Note: the PDK is modified. The flow below ran on ASAP7 with modified .lib files, in which the cells' delays, pin capacitances and power were randomly rescaled. The results are therefore not those of the original ASAP7. The other PDK files (.lef, .gds, wire RC) are unchanged.

[src/rtl/des_scan_pkg.sv]
// Shared encodings and default geometry for the DES round scan/trace unit.
package des_scan_pkg;

    localparam logic [1:0] MODE_SERIAL = 2'b00;
    localparam logic [1:0] MODE_STREAM = 2'b01;
    localparam logic [1:0] MODE_SINGLE = 2'b10;

    localparam int DES_ROUNDS = 16;
    localparam int DES_HALF_W = 32;

    typedef enum logic [2:0] {
        ST_IDLE,
        ST_ARMED,
        ST_SHIFT,
        ST_STREAM,
        ST_DONE
    } scan_state_e;

endpackage

[src/rtl/des_round_scan_unit.sv]
// Snapshots all DES round words in test mode and unloads them serially,
// as a valid/ready word stream, or as a single selected round.
//
// state     | meaning
// ----------+--------------------------------------------------------
// ST_IDLE   | waiting for capture_req with test_mode
// ST_ARMED  | mode latched, waiting for data_in_valid to snapshot
// ST_SHIFT  | serial unload on sout, scan_in refills from the top
// ST_STREAM | presenting snap words idx..last on the word interface
// ST_DONE   | one-cycle completion pulse
module des_round_scan_unit
    import des_scan_pkg::*;
#(
    parameter int NUM_ROUNDS = DES_ROUNDS,
    parameter int WORD_W     = DES_HALF_W,
    localparam int IDX_W     = $clog2(NUM_ROUNDS),
    localparam int CNT_W     = $clog2(NUM_ROUNDS*WORD_W+1),
    localparam int SNAP_W    = NUM_ROUNDS*WORD_W
) (
    input  logic              clk,
    input  logic              rst_n,
    input  logic              test_mode,
    input  logic              capture_req,
    input  logic [1:0]        mode,
    input  logic [IDX_W-1:0]  round_sel,
    input  logic [SNAP_W-1:0] data_in,
    input  logic              data_in_valid,
    input  logic              scan_in,
    output logic              sout,
    output logic [SNAP_W-1:0] snap_out,
    output logic [WORD_W-1:0] word_out,
    output logic [IDX_W-1:0]  word_idx,
    output logic              word_valid,
    input  logic              word_ready,
    output logic              busy,
    output logic              done,
    output logic              aborted,
    output logic              overflow
);

    localparam logic [CNT_W-1:0] CNT_FULL  = CNT_W'(SNAP_W);
    localparam logic [CNT_W-1:0] CNT_ONE   = CNT_W'(1);
    localparam logic [IDX_W-1:0] IDX_LAST  = IDX_W'(NUM_ROUNDS - 1);
    localparam logic [IDX_W-1:0] IDX_ONE   = IDX_W'(1);

    scan_state_e       state_q, state_d;
    logic [1:0]        mode_q, mode_d;
    logic [IDX_W-1:0]  sel_q, sel_d;
    logic [SNAP_W-1:0] snap_q, snap_d;
    logic [CNT_W-1:0]  cnt_q, cnt_d;
    logic [IDX_W-1:0]  idx_q, idx_d;
    logic [IDX_W-1:0]  last_q, last_d;
    logic              aborted_q, aborted_d;
    logic              overflow_q, overflow_d;

    always_comb begin
        state_d    = state_q;
        mode_d     = mode_q;
        sel_d      = sel_q;
        snap_d     = snap_q;
        cnt_d      = cnt_q;
        idx_d      = idx_q;
        last_d     = last_q;
        aborted_d  = 1'b0;
        overflow_d = overflow_q;

        if (capture_req && (state_q != ST_IDLE)) begin
            overflow_d = 1'b1;
        end

        case (state_q)
            ST_IDLE: begin
                if (capture_req && test_mode) begin
                    state_d    = ST_ARMED;
                    mode_d     = mode;
                    // out-of-range rounds only exist for non power-of-two geometries
                    sel_d      = (32'(round_sel) >= NUM_ROUNDS) ? IDX_LAST : round_sel;
                    overflow_d = 1'b0;
                end
            end
            ST_ARMED: begin
                if (!test_mode) begin
                    state_d   = ST_IDLE;
                    aborted_d = 1'b1;
                end else if (data_in_valid) begin
                    snap_d = data_in;
                    case (mode_q)
                        MODE_SERIAL: begin
                            state_d = ST_SHIFT;
                            cnt_d   = CNT_FULL;
                        end
                        MODE_SINGLE: begin
                            state_d = ST_STREAM;
                            idx_d   = sel_q;
                            last_d  = sel_q;
                        end
                        default: begin
                            state_d = ST_STREAM;
                            idx_d   = '0;
                            last_d  = IDX_LAST;
                        end
                    endcase
                end
            end
            ST_SHIFT: begin
                if (!test_mode) begin
                    state_d   = ST_IDLE;
                    aborted_d = 1'b1;
                end else begin
                    snap_d = {scan_in, snap_q[SNAP_W-1:1]};
                    cnt_d  = cnt_q - CNT_ONE;
                    if (cnt_q == CNT_ONE) begin
                        state_d = ST_DONE;
                    end
                end
            end
            ST_STREAM: begin
                if (!test_mode) begin
                    state_d   = ST_IDLE;
                    aborted_d = 1'b1;
                end else if (word_ready) begin
                    if (idx_q == last_q) begin
                        state_d = ST_DONE;
                    end else begin
                        idx_d = idx_q + IDX_ONE;
                    end
                end
            end
            ST_DONE: begin
                state_d = ST_IDLE;
            end
            default: begin
                state_d = ST_IDLE;
            end
        endcase
    end

    always_ff @(posedge clk or negedge rst_n) begin
        if (!rst_n) begin
            state_q    <= ST_IDLE;
            mode_q     <= MODE_SERIAL;
            sel_q      <= '0;
            snap_q     <= '0;
            cnt_q      <= '0;
            idx_q      <= '0;
            last_q     <= '0;
            aborted_q  <= 1'b0;
            overflow_q <= 1'b0;
        end else begin
            state_q    <= state_d;
            mode_q     <= mode_d;
            sel_q      <= sel_d;
            snap_q     <= snap_d;
            cnt_q      <= cnt_d;
            idx_q      <= idx_d;
            last_q     <= last_d;
            aborted_q  <= aborted_d;
            overflow_q <= overflow_d;
        end
    end

    // Every output decodes straight from flops, so reset clears them at once.
    assign word_valid = (state_q == ST_STREAM);
    assign word_out   = word_valid ? snap_q[idx_q*WORD_W +: WORD_W] : '0;
    assign word_idx   = word_valid ? idx_q : '0;
    assign sout       = (state_q == ST_SHIFT) & snap_q[0];
    assign snap_out   = snap_q;
    assign busy       = (state_q != ST_IDLE);
    assign done       = (state_q == ST_DONE);
    assign aborted    = aborted_q;
    assign overflow   = overflow_q;

endmodule

[config.mk]
export PLATFORM = asap7
export DESIGN_NAME = des_round_scan_unit
export DESIGN_NICKNAME = d
export VERILOG_FILES = /design/src/rtl/des_scan_pkg.sv /design/src/rtl/des_round_scan_unit.sv
export SDC_FILE = /design/constraint.sdc
export NUM_CORES = 1
export LEC_CHECK = 0
export ABC_AREA = 1
export BUFFER_PORTS_ARGS = -buffer_cell BUFx2_ASAP7_75t_R
export CORE_MARGIN = 1
export CORE_UTILIZATION = 30
export CORNER = TC
export CTS_CLUSTER_DIAMETER = 50
export DETAILED_ROUTE_END_ITERATION = 10
export PLACE_DENSITY_LB_ADDON = 0.2
export SYNTH_ARGS = -nofsm -noshare
export SYNTH_HDL_FRONTEND = slang
export SYNTH_SLANG_ARGS = --single-unit
export TC_NLDM_LIB_FILES = /design/modified/asap7sc7p5t_AO_RVT_TT_nldm_211120.lib /design/modified/asap7sc7p5t_INVBUF_RVT_TT_nldm_220122.lib /design/modified/asap7sc7p5t_OA_RVT_TT_nldm_211120.lib /design/modified/asap7sc7p5t_SIMPLE_RVT_TT_nldm_211120.lib /design/modified/asap7sc7p5t_SEQ_RVT_TT_nldm_220123.lib
[constraint.sdc]
# times in ps, capacitances in fF
create_clock -name clk -period 474 [get_ports clk]
set_input_delay 142.2 -clock clk [delete_from_list [all_inputs] [get_ports clk]]
set_output_delay 142.2 -clock clk [all_outputs]
set_load 2 [all_outputs]
[asap7_excerpts/config.mk]
# From asap7/config.mk (excerpt)
# The design's config.mk overrides what is set with ?=.
export DONT_USE_CELLS          = *x1p*_ASAP7* *xp*_ASAP7*
export DONT_USE_CELLS          += SDF* ICG*
export MIN_ROUTING_LAYER       ?= M2
export MIN_CLK_ROUTING_LAYER   ?= M4
export MAX_ROUTING_LAYER       ?= M7
[asap7_excerpts/tech.lef]
# From asap7/lef/asap7_tech_1x_201209.lef (excerpt)
LAYER M2
  TYPE ROUTING ;
  DIRECTION HORIZONTAL ;
  WIDTH 0.018 ;
  PITCH 0.045 0.036 ;
END M2
LAYER M3
  TYPE ROUTING ;
  DIRECTION VERTICAL ;
  PITCH 0.036 ;
  WIDTH 0.018 ;
END M3
LAYER M4
  TYPE ROUTING ;
  DIRECTION HORIZONTAL ;
  PITCH 0.048 ;
  WIDTH 0.024 ;
END M4
LAYER M5
  TYPE ROUTING ;
  DIRECTION VERTICAL ;
  PITCH 0.048 ;
  WIDTH 0.024 ;
END M5
LAYER M6
  TYPE ROUTING ;
  DIRECTION HORIZONTAL ;
  PITCH 0.064 ;
  WIDTH 0.032 ;
END M6
LAYER M7
  TYPE ROUTING ;
  DIRECTION VERTICAL ;
  PITCH 0.064 ;
  WIDTH 0.032 ;
  TYPE ROUTING ;
  DIRECTION VERTICAL ;
END M7
# From asap7/lef/asap7sc7p5t_28_R_1x_220121a.lef (excerpt)
SITE asap7sc7p5t
  CLASS CORE ;
  SIZE 0.054 BY 0.270 ;
END asap7sc7p5t
[asap7_excerpts/setRC.tcl]
# From asap7/setRC.tcl (excerpt)
# kohm/um and fF/um, for estimates until the routed wires are extracted.
set_layer_rc -layer M2 -resistance 4.62311E-02 -capacitance 1.84542E-01
set_layer_rc -layer M3 -resistance 3.63251E-02 -capacitance 1.53955E-01
set_layer_rc -layer M4 -resistance 2.03083E-02 -capacitance 1.89434E-01
set_layer_rc -layer M5 -resistance 1.93005E-02 -capacitance 1.71593E-01
set_layer_rc -layer M6 -resistance 1.18619E-02 -capacitance 1.76146E-01
set_layer_rc -layer M7 -resistance 1.25311E-02 -capacitance 1.47030E-01
set_wire_rc -signal -resistance 3.23151E-02 -capacitance 1.73323E-01
set_wire_rc -clock -resistance 5.13971E-02 -capacitance 1.44549E-01
[asap7_excerpts/modified/cells.lib]
/* Modified .lib (not the original ASAP7 values) */
/* An excerpt, not the whole library; the values are the modified ones that the flow read. It holds,
   for a selection of cell families, the type with the most instances after synthesis of the first
   run. It also covers part of the worst setup path after synthesis of the first run. Delay tables
   are given for some arcs of that path, cut to the rows and columns near its slews and loads. Where
   several tables fit an arc's edges, the slowest sets its delay; tables that set no delay on this
   path are left out. Further tables are examples, with their first few index points only. All files
   have the units and conditions of the first. Everything else is left out. */
/* /design/modified/asap7sc7p5t_AO_RVT_TT_nldm_211120.lib (modified) */
library (asap7sc7p5t_AO_RVT_TT_nldm_211120) {
  delay_model : table_lookup;
  capacitive_load_unit (1,ff);
  leakage_power_unit : "1pW";
  time_unit : "1ps";
  voltage_unit : "1V";
  nom_voltage : 0.7;
  lu_table_template (delay_template_7x7_x1) {
    variable_1 : input_net_transition;
    variable_2 : total_output_net_capacitance;
  }
  power_lut_template (power_template_7x7_x1) {
    variable_1 : input_transition_time;
    variable_2 : total_output_net_capacitance;
  }
  cell (AO21x1_ASAP7_75t_R) {
    area : 0.08748;
    leakage_power () {
      value : 55.8132;
    }
    pin (Y) {
      direction : output;
      function : "(A1 * A2) + (B)";
      internal_power () {
        related_pin : "B";
        when : "(!A1 * !A2)";
        rise_power (power_template_7x7_x1) {
          index_1 ("5, 10, 20");
          index_2 ("0.72, 1.44");
          values ( \
            "0.180919, 0.188176", \
            "0.173472, 0.180319", \
            "0.166176, 0.171947" \
          );
        }
      }
    }
    pin (A1) {
      direction : input;
      capacitance : 0.489302;
      rise_capacitance : 0.489302;
      fall_capacitance : 0.481782;
    }
    pin (A2) {
      direction : input;
      capacitance : 0.501618;
      rise_capacitance : 0.501618;
      fall_capacitance : 0.501257;
    }
    pin (B) {
      direction : input;
      capacitance : 0.502249;
      rise_capacitance : 0.496769;
      fall_capacitance : 0.502249;
    }
  }
  cell (AOI21x1_ASAP7_75t_R) {
    area : 0.11664;
    pin (Y) {
      direction : output;
      function : "(!A1 * !B) + (!A2 * !B)";
      timing () {
        related_pin : "A1";
        timing_sense : negative_unate;
        timing_type : combinational;
        cell_rise (delay_template_7x7_x1) {
          index_1 ("10, 20");
          index_2 ("0.72, 1.44, 2.88");
          values ( \
            "7.37181, 9.36365, 13.2207", \
            "8.83475, 11.0482, 14.9125" \
          );
        }
      }
    }
    pin (A1) {
      direction : input;
      capacitance : 0.979018;
      rise_capacitance : 0.96697;
      fall_capacitance : 0.979018;
    }
    pin (A2) {
      direction : input;
      capacitance : 0.847694;
      rise_capacitance : 0.847694;
      fall_capacitance : 0.846969;
    }
    pin (B) {
      direction : input;
      capacitance : 0.998246;
      rise_capacitance : 0.998246;
      fall_capacitance : 0.996512;
    }
  }
}
/* /design/modified/asap7sc7p5t_INVBUF_RVT_TT_nldm_220122.lib (modified) */
library (asap7sc7p5t_INVBUF_RVT_TT_nldm_211120) {
  lu_table_template (delay_template_7x7_x1) {
    variable_1 : input_net_transition;
    variable_2 : total_output_net_capacitance;
  }
  cell (BUFx2_ASAP7_75t_R) {
    area : 0.0729;
    leakage_power () {
      value : 87.3126;
    }
    pin (Y) {
      direction : output;
      function : "A";
      timing () {
        related_pin : "A";
        timing_sense : positive_unate;
        timing_type : combinational;
        cell_rise (delay_template_7x7_x1) {
          index_1 ("20, 40, 80");
          index_2 ("5.76, 11.52");
          values ( \
            "40.0496, 54.6607", \
            "47.1461, 61.8197", \
            "56.6611, 71.4135" \
          );
        }
      }
    }
    pin (A) {
      direction : input;
      capacitance : 0.566336;
      rise_capacitance : 0.566336;
      fall_capacitance : 0.566284;
    }
  }
  cell (INVx1_ASAP7_75t_R) {
    area : 0.04374;
    leakage_power () {
      value : 37.8575;
    }
    pin (Y) {
      direction : output;
      function : "!A";
    }
    pin (A) {
      direction : input;
      capacitance : 0.60133;
      rise_capacitance : 0.60133;
      fall_capacitance : 0.601058;
    }
  }
  cell (INVx2_ASAP7_75t_R) {
    area : 0.05832;
    pin (Y) {
      direction : output;
      function : "!A";
      timing () {
        related_pin : "A";
        timing_sense : negative_unate;
        timing_type : combinational;
        cell_fall (delay_template_7x7_x1) {
          index_1 ("20, 40");
          index_2 ("2.88, 5.76, 11.52, 23.04");
          values ( \
            "8.56508, 11.9504, 18.1032, 30.4539", \
            "11.4013, 15.9928, 22.9436, 35.239" \
          );
        }
      }
    }
    pin (A) {
      direction : input;
      capacitance : 1.15703;
      rise_capacitance : 1.15703;
      fall_capacitance : 1.15586;
    }
  }
}
/* /design/modified/asap7sc7p5t_OA_RVT_TT_nldm_211120.lib (modified) */
library (asap7sc7p5t_OA_RVT_TT_nldm_211120) {
  lu_table_template (delay_template_7x7_x1) {
    variable_1 : input_net_transition;
    variable_2 : total_output_net_capacitance;
  }
  cell (OA21x2_ASAP7_75t_R) {
    area : 0.10206;
    leakage_power () {
      value : 156.483;
    }
    pin (Y) {
      direction : output;
      function : "(A1 * B) + (A2 * B)";
    }
    pin (A1) {
      direction : input;
      capacitance : 0.571325;
      rise_capacitance : 0.563559;
      fall_capacitance : 0.571325;
    }
    pin (A2) {
      direction : input;
      capacitance : 0.602438;
      rise_capacitance : 0.601442;
      fall_capacitance : 0.602438;
    }
    pin (B) {
      direction : input;
      capacitance : 0.589834;
      rise_capacitance : 0.589834;
      fall_capacitance : 0.582064;
    }
  }
  cell (OAI21x1_ASAP7_75t_R) {
    area : 0.11664;
    pin (Y) {
      direction : output;
      function : "(!A1 * !A2) + (!B)";
      timing () {
        related_pin : "B";
        timing_sense : negative_unate;
        timing_type : combinational;
        when : "(!A1 * A2)";
        cell_fall (delay_template_7x7_x1) {
          index_1 ("10, 20");
          index_2 ("0.72, 1.44");
          values ( \
            "11.6803, 14.1402", \
            "14.7774, 17.8575" \
          );
        }
      }
    }
    pin (A1) {
      direction : input;
      capacitance : 1.14577;
      rise_capacitance : 1.14577;
      fall_capacitance : 1.12996;
    }
    pin (A2) {
      direction : input;
      capacitance : 0.981072;
      rise_capacitance : 0.981072;
      fall_capacitance : 0.980995;
    }
    pin (B) {
      direction : input;
      capacitance : 1.28821;
      rise_capacitance : 1.28601;
      fall_capacitance : 1.28821;
    }
  }
}
/* /design/modified/asap7sc7p5t_SIMPLE_RVT_TT_nldm_211120.lib (modified) */
library (asap7sc7p5t_SIMPLE_RVT_TT_nldm_211120) {
  lu_table_template (delay_template_7x7_x1) {
    variable_1 : input_net_transition;
    variable_2 : total_output_net_capacitance;
  }
  power_lut_template (power_template_7x7_x1) {
    variable_1 : input_transition_time;
    variable_2 : total_output_net_capacitance;
  }
  cell (AND3x1_ASAP7_75t_R) {
    area : 0.08748;
    leakage_power () {
      value : 79.6004;
    }
    pin (Y) {
      direction : output;
      function : "(A * B * C)";
      timing () {
        related_pin : "A";
        timing_sense : positive_unate;
        timing_type : combinational;
        cell_rise (delay_template_7x7_x1) {
          index_1 ("5, 10, 20");
          index_2 ("0.72, 1.44");
          values ( \
            "16.6464, 19.5211", \
            "17.6312, 20.5418", \
            "19.8095, 22.6364" \
          );
        }
      }
    }
    pin (A) {
      direction : input;
      capacitance : 0.495394;
      rise_capacitance : 0.494846;
      fall_capacitance : 0.495394;
    }
    pin (B) {
      direction : input;
      capacitance : 0.464533;
      rise_capacitance : 0.464533;
      fall_capacitance : 0.454525;
    }
    pin (C) {
      direction : input;
      capacitance : 0.463924;
      rise_capacitance : 0.463924;
      fall_capacitance : 0.452993;
    }
  }
  cell (NAND2x1_ASAP7_75t_R) {
    area : 0.08748;
    leakage_power () {
      value : 77.5502;
    }
    pin (Y) {
      direction : output;
      function : "(!A) + (!B)";
      timing () {
        related_pin : "A";
        timing_sense : negative_unate;
        timing_type : combinational;
        cell_rise (delay_template_7x7_x1) {
          index_1 ("5, 10, 20");
          index_2 ("0.72, 1.44, 2.88");
          values ( \
            "10.2733, 13.2079, 18.9316", \
            "11.9716, 15.0025, 20.707", \
            "15.5932, 18.567, 24.3422" \
          );
        }
      }
    }
    pin (A) {
      direction : input;
      capacitance : 0.831754;
      rise_capacitance : 0.831754;
      fall_capacitance : 0.801336;
    }
    pin (B) {
      direction : input;
      capacitance : 0.831878;
      rise_capacitance : 0.830628;
      fall_capacitance : 0.831878;
    }
  }
  cell (NOR2x1_ASAP7_75t_R) {
    area : 0.08748;
    leakage_power () {
      value : 51.6996;
    }
    pin (Y) {
      direction : output;
      function : "(!A * !B)";
      timing () {
        related_pin : "B";
        timing_sense : negative_unate;
        timing_type : combinational;
        cell_rise (delay_template_7x7_x1) {
          index_1 ("10, 20");
          index_2 ("2.88, 5.76, 11.52");
          values ( \
            "13.4119, 21.6137, 38", \
            "15.7848, 24.0146, 40.3469" \
          );
        }
      }
      internal_power () {
        related_pin : "B";
        rise_power (power_template_7x7_x1) {
          index_1 ("5, 10");
          index_2 ("0.72, 1.44");
          values ( \
            "0.387738, 0.395337", \
            "0.375445, 0.387138" \
          );
        }
      }
    }
    pin (A) {
      direction : input;
      capacitance : 1.08147;
      rise_capacitance : 1.04084;
      fall_capacitance : 1.08147;
    }
    pin (B) {
      direction : input;
      capacitance : 1.09855;
      rise_capacitance : 1.09855;
      fall_capacitance : 1.09589;
    }
  }
  cell (OR2x2_ASAP7_75t_R) {
    area : 0.08748;
    leakage_power () {
      value : 105.13;
    }
    pin (Y) {
      direction : output;
      function : "(A) + (B)";
      timing () {
        related_pin : "A";
        timing_sense : positive_unate;
        timing_type : combinational;
        cell_rise (delay_template_7x7_x1) {
          index_1 ("5, 10, 20");
          index_2 ("1.44, 2.88");
          values ( \
            "12.5224, 14.8057", \
            "13.7164, 16.0105", \
            "15.9954, 18.26" \
          );
        }
      }
    }
    pin (A) {
      direction : input;
      capacitance : 0.592859;
      rise_capacitance : 0.579686;
      fall_capacitance : 0.592859;
    }
    pin (B) {
      direction : input;
      capacitance : 0.609294;
      rise_capacitance : 0.609294;
      fall_capacitance : 0.607884;
    }
  }
  cell (TIEHIx1_ASAP7_75t_R) {
    area : 0.04374;
    leakage_power () {
      value : 0.508563;
    }
    pin (H) {
      direction : output;
      function : "1";
    }
  }
  cell (XNOR2x2_ASAP7_75t_R) {
    area : 0.16038;
    leakage_power () {
      value : 193.96;
    }
    pin (Y) {
      direction : output;
      function : "(A * B) + (!A * !B)";
      timing () {
        related_pin : "A";
        timing_sense : positive_unate;
        timing_type : combinational;
        when : "B";
        cell_rise (delay_template_7x7_x1) {
          index_1 ("5, 10");
          index_2 ("1.44, 2.88");
          values ( \
            "25.9192, 30.2934", \
            "27.2858, 31.6594" \
          );
        }
      }
    }
    pin (A) {
      direction : input;
      capacitance : 0.933749;
      rise_capacitance : 0.929657;
      fall_capacitance : 0.933749;
    }
    pin (B) {
      direction : input;
      capacitance : 0.902734;
      rise_capacitance : 0.902734;
      fall_capacitance : 0.802339;
    }
  }
}
/* /design/modified/asap7sc7p5t_SEQ_RVT_TT_nldm_220123.lib (modified) */
library (asap7sc7p5t_SEQ_RVT_TT_nldm_220123) {
  lu_table_template (delay_template_7x7) {
    variable_1 : input_net_transition;
    variable_2 : total_output_net_capacitance;
  }
  power_lut_template (passive_power_template_7x1) {
    variable_1 : input_transition_time;
  }
  cell (DFFASRHQNx1_ASAP7_75t_R) {
    area : 0.37908;
    leakage_power () {
      value : 216.416;
    }
    pin (QN) {
      direction : output;
      function : "IQN";
      timing () {
        related_pin : "CLK";
        timing_sense : non_unate;
        timing_type : rising_edge;
        cell_rise (delay_template_7x7) {
          index_1 ("5, 10");
          index_2 ("0.72, 1.44, 2.88");
          values ( \
            "34.3616, 37.8366, 43.5511", \
            "35.5172, 38.9911, 44.7094" \
          );
        }
      }
    }
    pin (CLK) {
      direction : input;
      capacitance : 0.41198;
      rise_capacitance : 0.41198;
      fall_capacitance : 0.410375;
      internal_power () {
        when : "(!D * !RESETN * !SETN * !QN)";
        rise_power (passive_power_template_7x1) {
          index_1 ("5, 10");
          values ( \
            "0.443243, 0.438419" \
          );
        }
      }
    }
    pin (D) {
      direction : input;
      capacitance : 0.499894;
      rise_capacitance : 0.499894;
      fall_capacitance : 0.497292;
    }
    pin (RESETN) {
      direction : input;
      capacitance : 0.658413;
      rise_capacitance : 0.658413;
      fall_capacitance : 0.656218;
    }
    pin (SETN) {
      direction : input;
      capacitance : 0.960711;
      rise_capacitance : 0.958744;
      fall_capacitance : 0.960711;
    }
    ff (IQN,IQNN) {
      clear : "!SETN";
      clocked_on : "CLK";
      next_state : "!D";
      preset : "!RESETN";
    }
  }
}
The following results are with the modified .lib, not the original.
# Yosys cells after proc, flatten, opt, wreduce, memory -nomap -nowiden
# Index checks and enable logic that the tools add are counted.
# totals
latchBits,0
ram_bits,0
mem_bits_ro,0
input_bits,525
memories,0
reg_bits,541
wordCells,82
out_inout_bits,554
# op_classes
order_cmp,0
mux,34
n_addsub,2
n_div,0
n_shift,1
multipliers,0
n_reduce_logical,14
bitwise_logic,2
n_eq_ne,20
# op_table
cell,count
512-bit two-way mux,3
512-bit one-hot mux with 2 select lines,1
512-bit by 10-bit variable part select with 32-bit output,1
10-bit two-way mux,4
32-bit two-way mux,1
3-bit two-way mux,8
4-bit two-way mux,6
4-bit one-hot mux with 2 select lines,3
10-bit one-hot mux with 2 select lines,1
"2-bit inequality test, second input constant",8
3-bit one-hot mux with 4 select lines,1
"10-bit by 1-bit == test with 1-bit output, second input constant",1
5-bit AND reduction,2
"10-bit by 1-bit subtractor with 10-bit output, second input constant",1
4-bit AND reduction,2
7-bit AND reduction,1
"3-bit by 2-bit == test with 1-bit output, second input constant",2
1-bit two-way mux,6
"3-bit by 2-bit inequality test with 1-bit output, second input constant",2
"3-bit inequality test, second input constant",2
"4-bit by 1-bit adder with 4-bit output, second input constant",1
4-bit == test,1
2-bit nonzero test,2
"3-bit by 1-bit == test with 1-bit output, second input constant",1
11 further kinds,12

# Longest topological paths before layout
# Gate-level depths: netlist of the first run.
# depth
word_depth,5
mapped_depth,9
ltp_nobuf,8

# Least setup slack after synthesis of the first run
# Ideal clock, no wire load.
# synth_path
path_type,flip-flop to output port
from,register idx_q[0]
to,output word_out[12]
stages_incl_launch_ff,10
required_time_ps,331.8
path_slack_ps,101.8
path_buffers,3
t_arrival_ps,230.0
path_cell_list,DFFASRHQNx1 > BUFx3 > INVx2 > NOR2x1 > BUFx3 > BUFx2 > AOI221x1 > AOI21x1 > OAI21x1 > AOI21x1
# synth_between
elab_chain_len,2
# synth_lines
item,line_no,source
start: declaration,des_round_scan_unit.sv:51,"logic [IDX_W-1:0] idx_q, idx_d;"
start signal: assignment,des_round_scan_unit.sv:155,idx_q <= idx_d;
512-bit by 10-bit variable part select with 32-bit output,des_round_scan_unit.sv:164,assign word_out = word_valid ? snap_q[idx_q*WORD_W +: WORD_W] : '0;
32-bit two-way mux,des_round_scan_unit.sv:164,
end: declaration,des_round_scan_unit.sv:31,"output logic [WORD_W-1:0] word_out,"
# No other way between the ends.

# Final worst setup path of the first run
# layout_path
from,register idx_q[1]
to,output word_out[23]
# The elaborated chain is that of the path after synthesis.

# The excerpt's cells in the synthesized netlist of the first run
# synth_cells_by_type
cell,count,area_um2
NOR2x1,1064,93.079
AO21x1,716,62.636
AOI21x1,603,70.334
INVx1,588,25.719
DFFASRHQNx1,541,205.082
BUFx2,249,18.152
NAND2x1,204,17.846
AND3x1,47,4.112
OA21x2,36,3.674
OAI21x1,19,2.216
OR2x2,4,0.350
XNOR2x2,1,0.160
INVx2,1,0.058
TIEHIx1,1,0.044
other types (16),247,36.086
all cells,4321,539.547

# Cell delays on the worst setup path before layout of the first run
# Ideal clock, no wire load.
# synth_launch
path_type,flip-flop to output port
launch_clock_arrival_ps,0.0
# synth_path_arcs
cell,arc,edges,input_slew_ps,output_load_fF,cell_delay_ps,out_arrival_ps
DFFASRHQNx1,CLK->QN,rise->rise,0.0,0.67,33.0,33.0
BUFx3,A->Y,rise->rise,12.4,6.83,33.0,65.9
INVx2,A->Y,rise->fall,30.6,6.29,14.7,80.6
NOR2x1,B->Y,fall->rise,17.7,2.93,15.4,96.0
BUFx3,A->Y,rise->rise,22.8,5.51,34.7,130.8
BUFx2,A->Y,rise->rise,26.0,7.35,46.2,177.0
AOI221x1,B2->Y,rise->fall,45.6,0.85,14.6,191.6
AOI21x1,A2->Y,fall->rise,19.5,1.29,11.0,202.6
OAI21x1,B->Y,rise->fall,18.4,0.98,15.4,218.0
AOI21x1,A1->Y,fall->rise,16.8,2.00,12.0,230.0
# synth_path_end
t_arrival_ps,230.0
required_time_ps,331.8
path_slack_ps,101.8

The following results are with the modified .lib, not the original.
==> results of run 1 <==
## registers in the layout (all words and copies together), names as in the netlist
signal,flops
aborted,1
cnt_q,10
idx_q,4
last_q,4
mode_q,2
overflow,1
sel_q,4
snap_out,512
state_q,3
## worst max-delay path, stage by stage, from the launching register on
cell and delay (ps):
DFFASRHQNx1 53, BUFx6f 33, BUFx6f 24, NOR2x2 27
BUFx10 46, AOI221x1 15, AOI21x1 24, OAI21x1 30
AOI21x1 11, BUFx2 28
## where the power goes
| part | internal, mW | switching (mW) | leakage (nW) |
|---|---|---|---|
| clock | 0.896 | 0.506 | 13.7 |
| combinational | 4.53 | 4.79 | 195 |
| sequential | 3.97 | 0.457 | 76.5 |
| total | 9.39 | 5.75 | 285 |
## layout make-up
type	count	area share (%)
Clock inverter	3	0.0413
Inverter	589	3.86
Timing Repair Buffer	1226	15.5
Tap cell	391	1.70
Clock buffer	57	2.07
Multi-Input combinational cell	2866	42.6
Sequential cell	541	30.6
Tie cell	541	3.53
## through the flow
stage	cells	utilization (%)	area, um^2
3_3_place_gp	6116	36.1	644
2_1_floorplan	4861	-	563
5_1_grt	6214	37.6	670
6_report	6214	37.6	670
3_5_place_dp	6116	36.1	644
4_1_cts	6196	37.3	665
## timing repair
| action | CTS | global route |
|---|---|---|
| setup buffers | 5 | 6 |
| pin swaps | 22 | 8 |
| gates resized for setup | 99 | 59 |
| endpoints found under the setup margin | 35 | 33 |
| cloned | 15 | 12 |
## per-layer routing
| metal | vias up | part of all wire (%) | wire [um] | track usage (%) |
|---|---|---|---|---|
| M1 | 16296 | - | - | - |
| M2 | 27490 | 36 | 8570 | 31.0 |
| M3 | 3745 | 46 | 11000 | 26.7 |
| M4 | 748 | 13 | 3000 | 5.23 |
| M5 | 6 | 5.0 | 1180 | 3.91 |
| M6 | 0 | 0 | 0 | 0 |
| M7 | - | 0 | 0 | 0 |
## cell families (layout without fill, tap and decap cells)
family,after synthesis,after routing,share of synthesized area [%]
buffers and inverters,915,1875,9.46
and+or+nand+nor,1350,1352,21.9
AOI/OAI and AO/OA,1512,1512,30.5
other,1,541,0.00811
xor gates and xnor gates,2,2,0.0594
DFF,541,541,38.0
## cells in the mapped netlist (all sizes together)
master and number:
NOR2 1065, AO21 716, AOI21 603, INV 589
DFFASRHQN 541, BUF 326, NAND2 204, AOI221 90
AND3 47, OA21 36, AND2 23, OAI21 19
AOI211 17, AOI22 16, AO221 13, OR2 4
OR3 3, OR4 2, AND4 1, AO31 1
NOR3 1, OA211 1, TIEHI 1, XNOR2 1
XOR2 1
## how the worst max path moves through the flow
stage,startpoint,endpoint,slack [ps],cells past startpoint
2_1_floorplan,idx_q[0]$_DFFE_PN0P_,word_out[12],102,9
3_3_place_gp,idx_q[0]$_DFFE_PN0P_,word_out[19],24,7
3_5_place_dp,idx_q[0]$_DFFE_PN0P_,word_out[4],8,7
4_1_cts,idx_q[1]$_DFFE_PN0P_,word_out[16],-94,8
5_1_grt,idx_q[1]$_DFFE_PN0P_,word_out[16],-119,9
6_report,idx_q[1]$_DFFE_PN0P_,word_out[23],-97,9
==> Flow_metrics.wiki, run 1 <==
{| class="wikitable"
! Metric !! Value
|-
| Post-layout net count || 6,324
|-
| Critical path endpoint category || primary output
|-
| Area grow syn2layout || 24.2%
|-
| RSZ-0062 raised after global routing || true
|-
| Number of library cell types mapped by synthesis || 30
|-
| Post-route DRC violation count || 0
|-
| Hold Path Stages || 3
|-
| Worst min-delay path category || in2reg
|-
| Power Density || 22,600 nW/um^2
|-
| Iteration count of the initial detailed-routing pass || 4
|-
| Core region area || 1780 um^2
|-
| Cell count after synthesis || 4,321
|-
| Root Buffer || BUFx8
|-
| Final critical-path share of the clock period || 120%
|-
| Remaining global-route overflow || 0
|-
| Num CTS Buffers || 34
|-
| Final sum of negative setup slack || -2728 ps
|-
| Crit Path Category || reg2out
|-
| Sequential cell area fraction in the yosys report || 38.0%
|-
| Highest-count cells in the layout ignoring fill and taps || BUFx2 (1,063), NOR2x1 (1,062), AO21x1 (689), AOI21x1 (603), INVx1 (585)
|-
| Violated checks || setup timing
|-
| Die Wd || 44.4 um
|-
| Number of hold buffers added after cts || 0
|-
| Chip height || 44.4 um
|-
| Destination of the worst register-to-register timing path || snap_out[19]$_DFFE_PN0P_
|-
| Number of sinks on the clock net || 541
|-
| Worst path arrival time || 429 ps
|-
| Clock period minus worst slack || 571 ps
|-
| Die Outline Area || 1970 um^2
|-
| Mean number of vias per cell || 7.77
|-
| Required time at the worst-slack endpoint || 332 ps
|-
| Outcome || complete, but fails checks
|-
| Mean routed wirelength per cell || 3.82 um
|-
| Global placement routability congestion || 0.627
|-
| Number of port buffers || 1,078
|-
| R2r worst-path depth || 8
|-
| Total area of sequential cells || 205 um^2
|-
| Worst setup slack for register-to-register paths || 79 ps
|-
| Global router's overall resource usage || 13.6%
|-
| Count of warnings emitted by yosys || 1
|-
| Estimated wirelength of the detail-placed design || 18,500 um
|-
| Number of nets with antenna violations after routing || 0
|-
| Proportion of layout cells with a drive suffix above 1 || 24.3%
|-
| Worst slew slack as a fraction of its limit || 13.6%
|-
| Vias in the first global route || 41,172
|-
| End of the worst hold path || overflow$_DFF_PN0_
|-
| Hold Vio Cnt, Final || 0
|-
| Maximum capacitance violations || 0
|-
| Total inserted antenna cells || 0
|-
| Pin count of the biggest net entering global routing || 106
|-
| Most area-consuming cells after synthesis || DFFASRHQNx1 (38%), NOR2x1 (17%), AOI21x1 (13%)
|-
| Initial core utilization || 30.3%
|-
| Fill cells || 9,413
|-
| Synthesized flop and latch total || 541
|-
| Most frequent standard cell in the layout excluding fill and tap cells || BUFx2
|-
| Routed vias || 48,285
|-
| Multi-input logic area || 286 um^2
|-
| Startpoint class of the critical path || flop
|-
| H-tree depth || 2
|-
| Site Rows || 156
|-
| Fin Clk Skew || 12.4 ps
|-
| Slew at the pin closest to its max-slew limit || 276 ps
|-
| Worst slack at placement || 7.65 ps
|-
| First-pass GRT wire length || 30,800 um
|-
| Max Transition Viols Final || 0
|-
| Ports || 1,079
|-
| Startpoint of the worst hold path || capture_req
|-
| Average size of a mapped cell || 0.125 um^2
|-
| Routed wire length || 23,700 um
|-
| Total leakage power || 285 nW
|-
| TritonCTS clock tree || done
|-
| Worst Setup Slack, final || -97.1 ps
|-
| Share of Yosys cell area claimed by the top area cell type || 38.0%
|-
| Clock transition at the register clock pins on the worst setup and hold paths after CTS || 21 ps
|-
| Worst-case clock buffer depth || 3
|-
| Maximum fanout encountered on the critical timing path || 6
|-
| Largest area contributor in the netlist || DFFASRHQNx1
|-
| Tightest hold margin || 30.4 ps
|-
| Clock latency of the later-clocked register in the worst-skew pair || 134 ps
|-
| Source of the worst register-to-register timing path || state_q[0]$_DFFE_PN0P_
|-
| Max IR drop VDD || 5640 uV
|-
| Maximum clock frequency || 1.75 GHz
|-
| Mapped Area || 540 um^2
|-
| Sum of internal, switching and leakage power || 15.1 mW
|-
| Detailed Route Iter0 Violations || 1,094
|-
| Total setup violations reported at the end of the flow || 32
|}
No activity file was read; power rests on OpenSTA's default activity.
==> run 2, diff against run 1 <==
--- a/config.mk
+++ b/config.mk
@@ -13,6 +13,7 @@
 export CTS_CLUSTER_DIAMETER = 50
 export DETAILED_ROUTE_END_ITERATION = 10
 export PLACE_DENSITY_LB_ADDON = 0.2
+export REMOVE_ABC_BUFFERS = 1
 export SYNTH_ARGS = -nofsm -noshare
 export SYNTH_HDL_FRONTEND = slang
 export SYNTH_SLANG_ARGS = --single-unit
The following results are with the modified .lib, not the original.
==> run 2 against run 1 <==
  * The flow finishes with violations (slew limit, setup timing)
  * Clock skew up 0.16 ps
  * Die area did not move
  * Global-route usage fell by 0.69 points
  * Largest cell class unchanged
==> Flow_metrics.wiki, run 2 (synthesis gave the netlist of run 1 again) <==
{| class="wikitable"
! Metric !! Value
|-
| Total inserted antenna cells || 0 (unchanged)
|-
| Worst path arrival time || 410 ps (-19 ps)
|-
| Total leakage power || 291 nW (+1.9%)
|-
| Source of the worst register-to-register timing path || state_q[2]$_DFFE_PN0P_
|-
| Outcome || complete, but fails checks
|-
| Die Wd || 44.4 um (unchanged)
|-
| Iteration count of the initial detailed-routing pass || 5 (+1)
|-
| Maximum capacitance violations || 0 (unchanged)
|-
| Worst setup slack for register-to-register paths || 46 ps (-33 ps)
|-
| Clock transition at the register clock pins on the worst setup and hold paths after CTS || 22 ps (about the same)
|-
| Power Density || 22,400 nW/um^2 (-0.78%)
|-
| Clock period minus worst slack || 552 ps (-19.1 ps)
|-
| Capturing element of the worst setup path || word_out[19]
|-
| Fin area || 674 um^2 (+0.64%)
|-
| Number of flip-flops under the largest register name || 512 (unchanged)
|-
| Routed vias || 47,876 (-0.85%)
|-
| Delay of the slowest cell on the worst path || 53 ps (about the same)
|-
| Vias in the first global route || 41,031 (-0.34%)
|-
| Maximum clock frequency || 1.81 GHz (+3.5%)
|-
| Num CTS Buffers || 34 (unchanged)
|-
| Most frequent standard cell in the layout excluding fill and tap cells || NOR2x1
|-
| Crit Path Category || reg2out
|-
| Destination of the worst register-to-register timing path || snap_out[155]$_DFFE_PN0P_
|-
| Mean routed wirelength per cell || 3.59 um (-6.1%)
|-
| Startpoint class of the critical path || flop
|-
| Number of port buffers || 1,078 (unchanged)
|-
| Fin Clk Skew || 12.6 ps (+0.155 ps)
|-
| Worst slew slack as a fraction of its limit || -1.42% (-15 points)
|-
| Number of sinks on the clock net || 541 (unchanged)
|-
| RSZ-0062 raised after global routing || true
|-
| Count of placed standard cells in the final layout, fillers left out || 6,236 (+0.35%)
|-
| Hold Path Stages || 2 (-1)
|-
| Startpoint of the worst hold path || snap_out[488]$_DFFE_PN0P_
|-
| Max stage delay cell, worst path || DFFASRHQNx1
|-
| DP Cell Count || 6,134 (+0.29%)
|-
| Area grow syn2layout || 25.0%
|-
| Max IR drop VDD || 7180 uV (+27%)
|-
| First-pass GRT wire length || 29,600 um (-3.9%)
|-
| Sum of internal, switching and leakage power || 15.1 mW (-0.14%)
|-
| Hold Vio Cnt, Final || 0 (unchanged)
|-
| Tightest hold margin || 34.5 ps (+4.12 ps)
|-
| Root Buffer || BUFx8
|-
| H-tree depth || 2 (unchanged)
|-
| Remaining global-route overflow || 0 (unchanged)
|-
| Slew at the pin closest to its max-slew limit || 325 ps (+48.1 ps)
|-
| Routed wire length || 22,400 um (-5.7%)
|-
| Total area of sequential cells || 205 um^2 (unchanged)
|-
| Die Outline Area || 1970 um^2 (unchanged)
|-
| Placed cell areas || 647 um^2 (+0.41%)
|-
| Number of nets with antenna violations after routing || 0 (unchanged)
|-
| Detailed Route Iter0 Violations || 989 (-9.6%)
|-
| Maximum fanout encountered on the critical timing path || 7 (+1)
|-
| Chip height || 44.4 um (unchanged)
|-
| Site Rows || 156 (unchanged)
|-
| Core region area || 1780 um^2 (unchanged)
|-
| Worst-case clock buffer depth || 3 (unchanged)
|-
| Pin count of the biggest net entering global routing || 157 (+48%)
|-
| Global router's overall resource usage || 12.9% (-0.69 points)
|-
| Violated checks || slew limit, setup timing
|-
| Multi-input logic area || 285 um^2 (-0.27%)
|-
| Mean number of vias per cell || 7.68 (-1.2%)
|-
| TritonCTS clock tree || done
|-
| Proportion of layout cells with a drive suffix above 1 || 24.1% (-0.14 points)
|-
| Clock latency of the later-clocked register in the worst-skew pair || 133 ps (about the same)
|-
| Fill cells || 9,422 (+0.096%)
|-
| Final critical-path share of the clock period || 116% (-4.0 points)
|-
| Worst setup path startpoint || idx_q[1]$_DFFE_PN0P_
|-
| Worst Setup Slack, final || -78.0 ps (+19.1 ps)
|-
| Ports || 1,079 (unchanged)
|-
| Critical path endpoint category || primary output
|-
| Highest-count cells in the layout ignoring fill and taps || NOR2x1 (1,060), BUFx2 (1,051), AO21x1 (712), AOI21x1 (603), INVx1 (581)
|-
| Critical path cell sequence || BUFx6f > NOR2x2 > BUFx6f > BUFx12f > AOI221x1 > NAND2x1 > NAND2x1 > AOI21x1 > BUFx3
|-
| Initial core utilization || 30.3% (unchanged)
|-
| Global placement routability congestion || 0.603 (-3.9%)
|-
| R2r worst-path depth || 7 (-1)
|-
| Total setup violations reported at the end of the flow || 32 (unchanged)
|-
| Worst min-delay path category || reg2reg
|-
| Required time at the worst-slack endpoint || 332 ps (about the same)
|-
| Estimated wirelength of the detail-placed design || 16,600 um (-10%)
|-
| Post-layout net count || 6,346 (+0.35%)
|-
| Max Transition Viols Final || 15 (+15)
|-
| Worst slack at placement || 9.11 ps (+1.46 ps)
|-
| Post-route DRC violation count || 0 (unchanged)
|}
## run 2: cell count changes in the layout (fill, tap and decap cells not counted), moves of 5 or more
cell / previous run / this run
BUFx3: 56 / 82
AO21x1: 689 / 712
AO21x2: 27 / 4
BUFx2: 1063 / 1051
NAND2x1: 182 / 191
NAND2x2: 22 / 13
BUFx12f: 13 / 19
BUFx8: 18 / 12
BUFx16f: 42 / 47
## run 2: critical path, delay by kind of cell, from the launching register on
kind	cells	cell delay (ps)
AO/OA/AOI/OAI	2	29
buffers and inverters	4	123
flip-flops	1	53
AND/OR/NAND/NOR	3	66
## run 2: through the flow
stage	util [%]	setup TNS (ps)
after floorplan	-	-2338430
final	37.8	-2201
after global routing	37.8	-3088
after global placement	36.3	0
after detailed placement	36.3	0
after CTS	37.7	-2740
## run 2: cell type report
type                            count  share of cell area (%)
Inverter                          589                    3.85
Timing Repair Buffer             1248                    16.2
Sequential cell                   541                    30.4
Tie cell                          541                    3.51
Clock inverter                      5                  0.0562
Clock buffer                       55                    2.07
Tap cell                          391                    1.69
Multi-Input combinational cell   2866                    42.3
## run 2: power breakdown
group | switching, mW | total, mW | internal (mW)
Sequential | 0.452 | 4.42 | 3.96
Clock | 0.513 | 1.42 | 0.911
Combinational | 4.61 | 9.28 | 4.68
## run 2: how the worst min path moves through the flow
stage          slack [ps]                        end
3_3_place_gp           40      last_q[1]$_DFFE_PN0P_
4_1_cts                15         overflow$_DFF_PN0_
5_1_grt                22         overflow$_DFF_PN0_
3_5_place_dp           40      last_q[0]$_DFFE_PN0P_
6_report               34  snap_out[487]$_DFFE_PN0P_
2_1_floorplan          39      last_q[1]$_DFFE_PN0P_
## run 2: routing by layer
metal / routed length, um / vias up / global-route usage (%)
M4: 2770 / 732 / 4.86
M6: 0 / 0 / 0
M1: - / 16340 / -
M3: 10400 / 3598 / 25.4
M5: 847 / 4 / 2.57
M2: 8400 / 27202 / 30.4
M7: 0 / - / 0
## run 2: timing repair
item / in CTS / in global routing
resized for setup: 115 / 29
gates cloned: 22 / 7
hold buffers: 0 / 0
setup buffers: 14 / 0
pin swaps: 25 / 16
setup endpoints to repair: 35 / 34
==> run 3, diff against run 2 <==
--- a/config.mk
+++ b/config.mk
@@ -7,6 +7,7 @@
 export LEC_CHECK = 0
 export ABC_AREA = 1
 export BUFFER_PORTS_ARGS = -buffer_cell BUFx2_ASAP7_75t_R
+export CAP_MARGIN = 0
 export CORE_MARGIN = 1
 export CORE_UTILIZATION = 30
 export CORNER = TC
==> constraint.sdc (replaced) <==
# times in ps, capacitances in fF
create_clock -name clk -period 450 [get_ports clk]
set_input_delay 135 -clock clk [delete_from_list [all_inputs] [get_ports clk]]
set_output_delay 135 -clock clk [all_outputs]
set_load 2 [all_outputs]
The following results are with the modified .lib, not the original.
==> run 3 against run 2 <==
  * The run ends with setup timing unresolved
  * Setup slack lost 22 ps
  * Design area increased by 0.40%
  * Die area is the same
  * Combinational power increased by 5.5%
  * Sequential share of layout area decreased by 0.12 points
  * Critical endpoint is now word_out[4]
  * Final cell count grew 0.21%
  * Routed wire length shrank 1.9%
  * Critical path depth is 1 lower
  * Register-to-register slack improved by 3 ps
  * Via count up 0.10%
  * First-iteration DRC count is 6.0% lower
==> Flow_metrics.wiki, run 3 (synthesis gave the netlist of run 1 again) <==
{| class="wikitable"
! Metric !! Value
|-
| Chip height || 44.4 um (unchanged)
|-
| Die Wd || 44.4 um (unchanged)
|-
| Detailed-routing wirelength on M2 || 8290 um (-1.3%)
|-
| Post-route DRC violation count || 0 (unchanged)
|-
| Pin count of the biggest net entering global routing || 106 (-32%)
|-
| Max Transition Viols Final || 0 (-15)
|-
| Iteration count of the initial detailed-routing pass || 4 (-1)
|-
| Mean routed wirelength per cell || 3.51 um (-2.1%)
|-
| M4 WL post-DR || 2690 um (-3.0%)
|-
| Most frequent standard cell in the layout excluding fill and tap cells || NOR2x1
|-
| Worst path arrival time || 415 ps (+5 ps)
|-
| Outcome || complete, but fails checks
|-
| Vias in the first global route || 40,916 (-0.28%)
|-
| Maximum capacitance violations || 0 (unchanged)
|-
| Worst slew slack as a fraction of its limit || 9.78% (+11 points)
|-
| Number of port buffers || 1,078 (unchanged)
|-
| Violated checks || setup timing
|-
| Startpoint class of the critical path || flop
|-
| Estimated wirelength of the detail-placed design || 16,500 um (-0.49%)
|-
| Worst setup slack for register-to-register paths || 49 ps (+3 ps)
|-
| Die Outline Area || 1970 um^2 (unchanged)
|-
| First-pass GRT wire length || 29,200 um (-1.2%)
|-
| Sum of internal, switching and leakage power || 15.9 mW (+5.3%)
|-
| Critical path endpoint category || primary output
|-
| M3 routed wirelength || 10,100 um (-2.1%)
|-
| Number of flip-flops under the largest register name || 512 (unchanged)
|-
| Clock period minus worst slack || 550 ps
|-
| Maximum fanout encountered on the critical timing path || 30 (+23)
|-
| Routed vias || 47,924 (+0.10%)
|-
| Max IR drop VDD || 6600 uV (-8.0%)
|-
| Detailed Route Iter0 Violations || 930 (-6.0%)
|-
| Final critical-path share of the clock period || 122%
|-
| Proportion of layout cells with a drive suffix above 1 || 24.4% (+0.24 points)
|-
| Number of hold buffers added after cts || 0 (unchanged)
|-
| Hold Vio Cnt, Final || 0 (unchanged)
|-
| Ports || 1,079 (unchanged)
|-
| Number of sinks on the clock net || 541 (unchanged)
|-
| Crit Path Category || reg2out
|-
| Maximum clock frequency || 1.82 GHz
|-
| TritonCTS clock tree || done
|-
| Initial core utilization || 30.3% (unchanged)
|-
| Worst-case clock buffer depth || 3 (unchanged)
|-
| Clock transition at the register clock pins on the worst setup and hold paths after CTS || 21 ps (about the same)
|-
| Total leakage power || 294 nW (+1.2%)
|-
| Remaining global-route overflow || 0 (unchanged)
|-
| Core region area || 1780 um^2 (unchanged)
|-
| Worst min-delay path category || in2reg
|-
| Total setup violations reported at the end of the flow || 34 (+6.3%)
|-
| RSZ-0062 raised after global routing || true
|-
| Total inserted antenna cells || 0 (unchanged)
|-
| H-tree depth || 2 (unchanged)
|-
| Routed wire length || 22,000 um (-1.9%)
|-
| Root Buffer || BUFx8
|-
| Global router's overall resource usage || 12.6% (-0.26 points)
|-
| Num CTS Buffers || 35 (+2.9%)
|-
| Slew at the pin closest to its max-slew limit || 289 ps (-35.8 ps)
|-
| Clock latency of the later-clocked register in the worst-skew pair || 132 ps (about the same)
|-
| Highest-count cells in the layout ignoring fill and taps || NOR2x1 (1,061), BUFx2 (1,051), AO21x1 (711), AOI21x1 (603), INVx1 (578)
|-
| Area grow syn2layout || 25.5%
|-
| Site Rows || 156 (unchanged)
|-
| Mean number of vias per cell || 7.67 (-0.11%)
|-
| Number of nets with antenna violations after routing || 0 (unchanged)
|-
| Utilization after layout || 38.0% (+0.15 points)
|-
| Fin Clk Skew || 15.0 ps (+2.40 ps)
|-
| Global placement routability congestion || 0.597 (-1.0%)
|-
| Post-layout net count || 6,358 (+0.19%)
|-
| Worst Setup Slack, final || -100 ps (-22.3 ps)
|-
| Required time at the worst-slack endpoint || 315 ps (-17 ps)
|-
| Power Density || 23,500 nW/um^2 (+4.9%)
|}
==> run 3: cell types whose count changed in the layout (fill, tap and decap cells not counted), sizes merged <==
cell	change
CKINVDC	+1
BUF	+13
NOR2	-2
INV	+1
==> run 3: where the power goes <==
| group | switching (mW) | total (mW) | internal, mW |
|---|---|---|---|
| Sequential | 0.477 | 4.65 | 4.18 |
| Combinational | 4.82 | 9.79 | 4.98 |
| Clock | 0.541 | 1.47 | 0.934 |
| Total | 5.84 | 15.9 | 10.1 |
==> run 3: what timing repair did <==
item / in CTS / in global routing
setup buffers: 12 / 11
setup endpoints to repair: 36 / 37
pin swaps: 25 / 26
gates resized for setup: 110 / 57
gates cloned: 16 / 7
==> run 3: layer usage <==
layer / part of all wire [%] / GRT usage (%) / vias up
M1: - / - / 16363
M2: 38 / 29.9 / 27239
M3: 46 / 24.8 / 3621
M4: 12 / 4.76 / 701
M5: 3.8 / 2.58 / 0
M6: 0 / 0 / 0
M7: 0 / 0 / -
==> run 3: cell type report <==
class,instances,area (um^2)
repair buffers,1261,112
multi-input cells,2864,285
clock inverters,7,0.860
flip-flops and latches,541,205
tie cells,541,23.7
well taps,391,11.4
fillers,9432,1110
clock buffers,55,13.6
inverters,589,26.0
==> run 3: critical path: stages (launching register included) <==
cell and delay [ps]:
DFFASRHQNx1 54, BUFx6f 38, BUFx24 39, NAND2x1 34
AO21x1 18, AOI21x1 8, OAI21x1 17, AOI21x1 13
BUFx3 27
==> run 3: worst paths after layout <==
path,from,to,cells after the start
worst max register to register,state_q[2]$_DFFE_PN0P_,snap_out[245]$_DFFE_PN0P_,8
worst min-delay path,capture_req,overflow$_DFF_PN0_,3
max in group asynchronous,rst_n,snap_out[378]$_DFFE_PN0P_,2
worst min register to register,snap_out[488]$_DFFE_PN0P_,snap_out[487]$_DFFE_PN0P_,2
min in group asynchronous,rst_n,snap_out[129]$_DFFE_PN0P_,1
worst max-delay path,idx_q[0]$_DFFE_PN0P_,word_out[4],8
==> run 3: per-stage QoR <==
stage	setup slack, ps	setup TNS [ps]	area [um^2]	instances	hold slack [ps]
floorplan	-4488	-2351710	538	4535	38.8
global placement	28.4	0	648	6141	39.9
detailed placement	28.1	0	648	6141	40.4
CTS	-109	-3281	672	6231	9.32
global route	-122	-3710	677	6249	12.2
finish	-100	-2874	677	6249	26.2
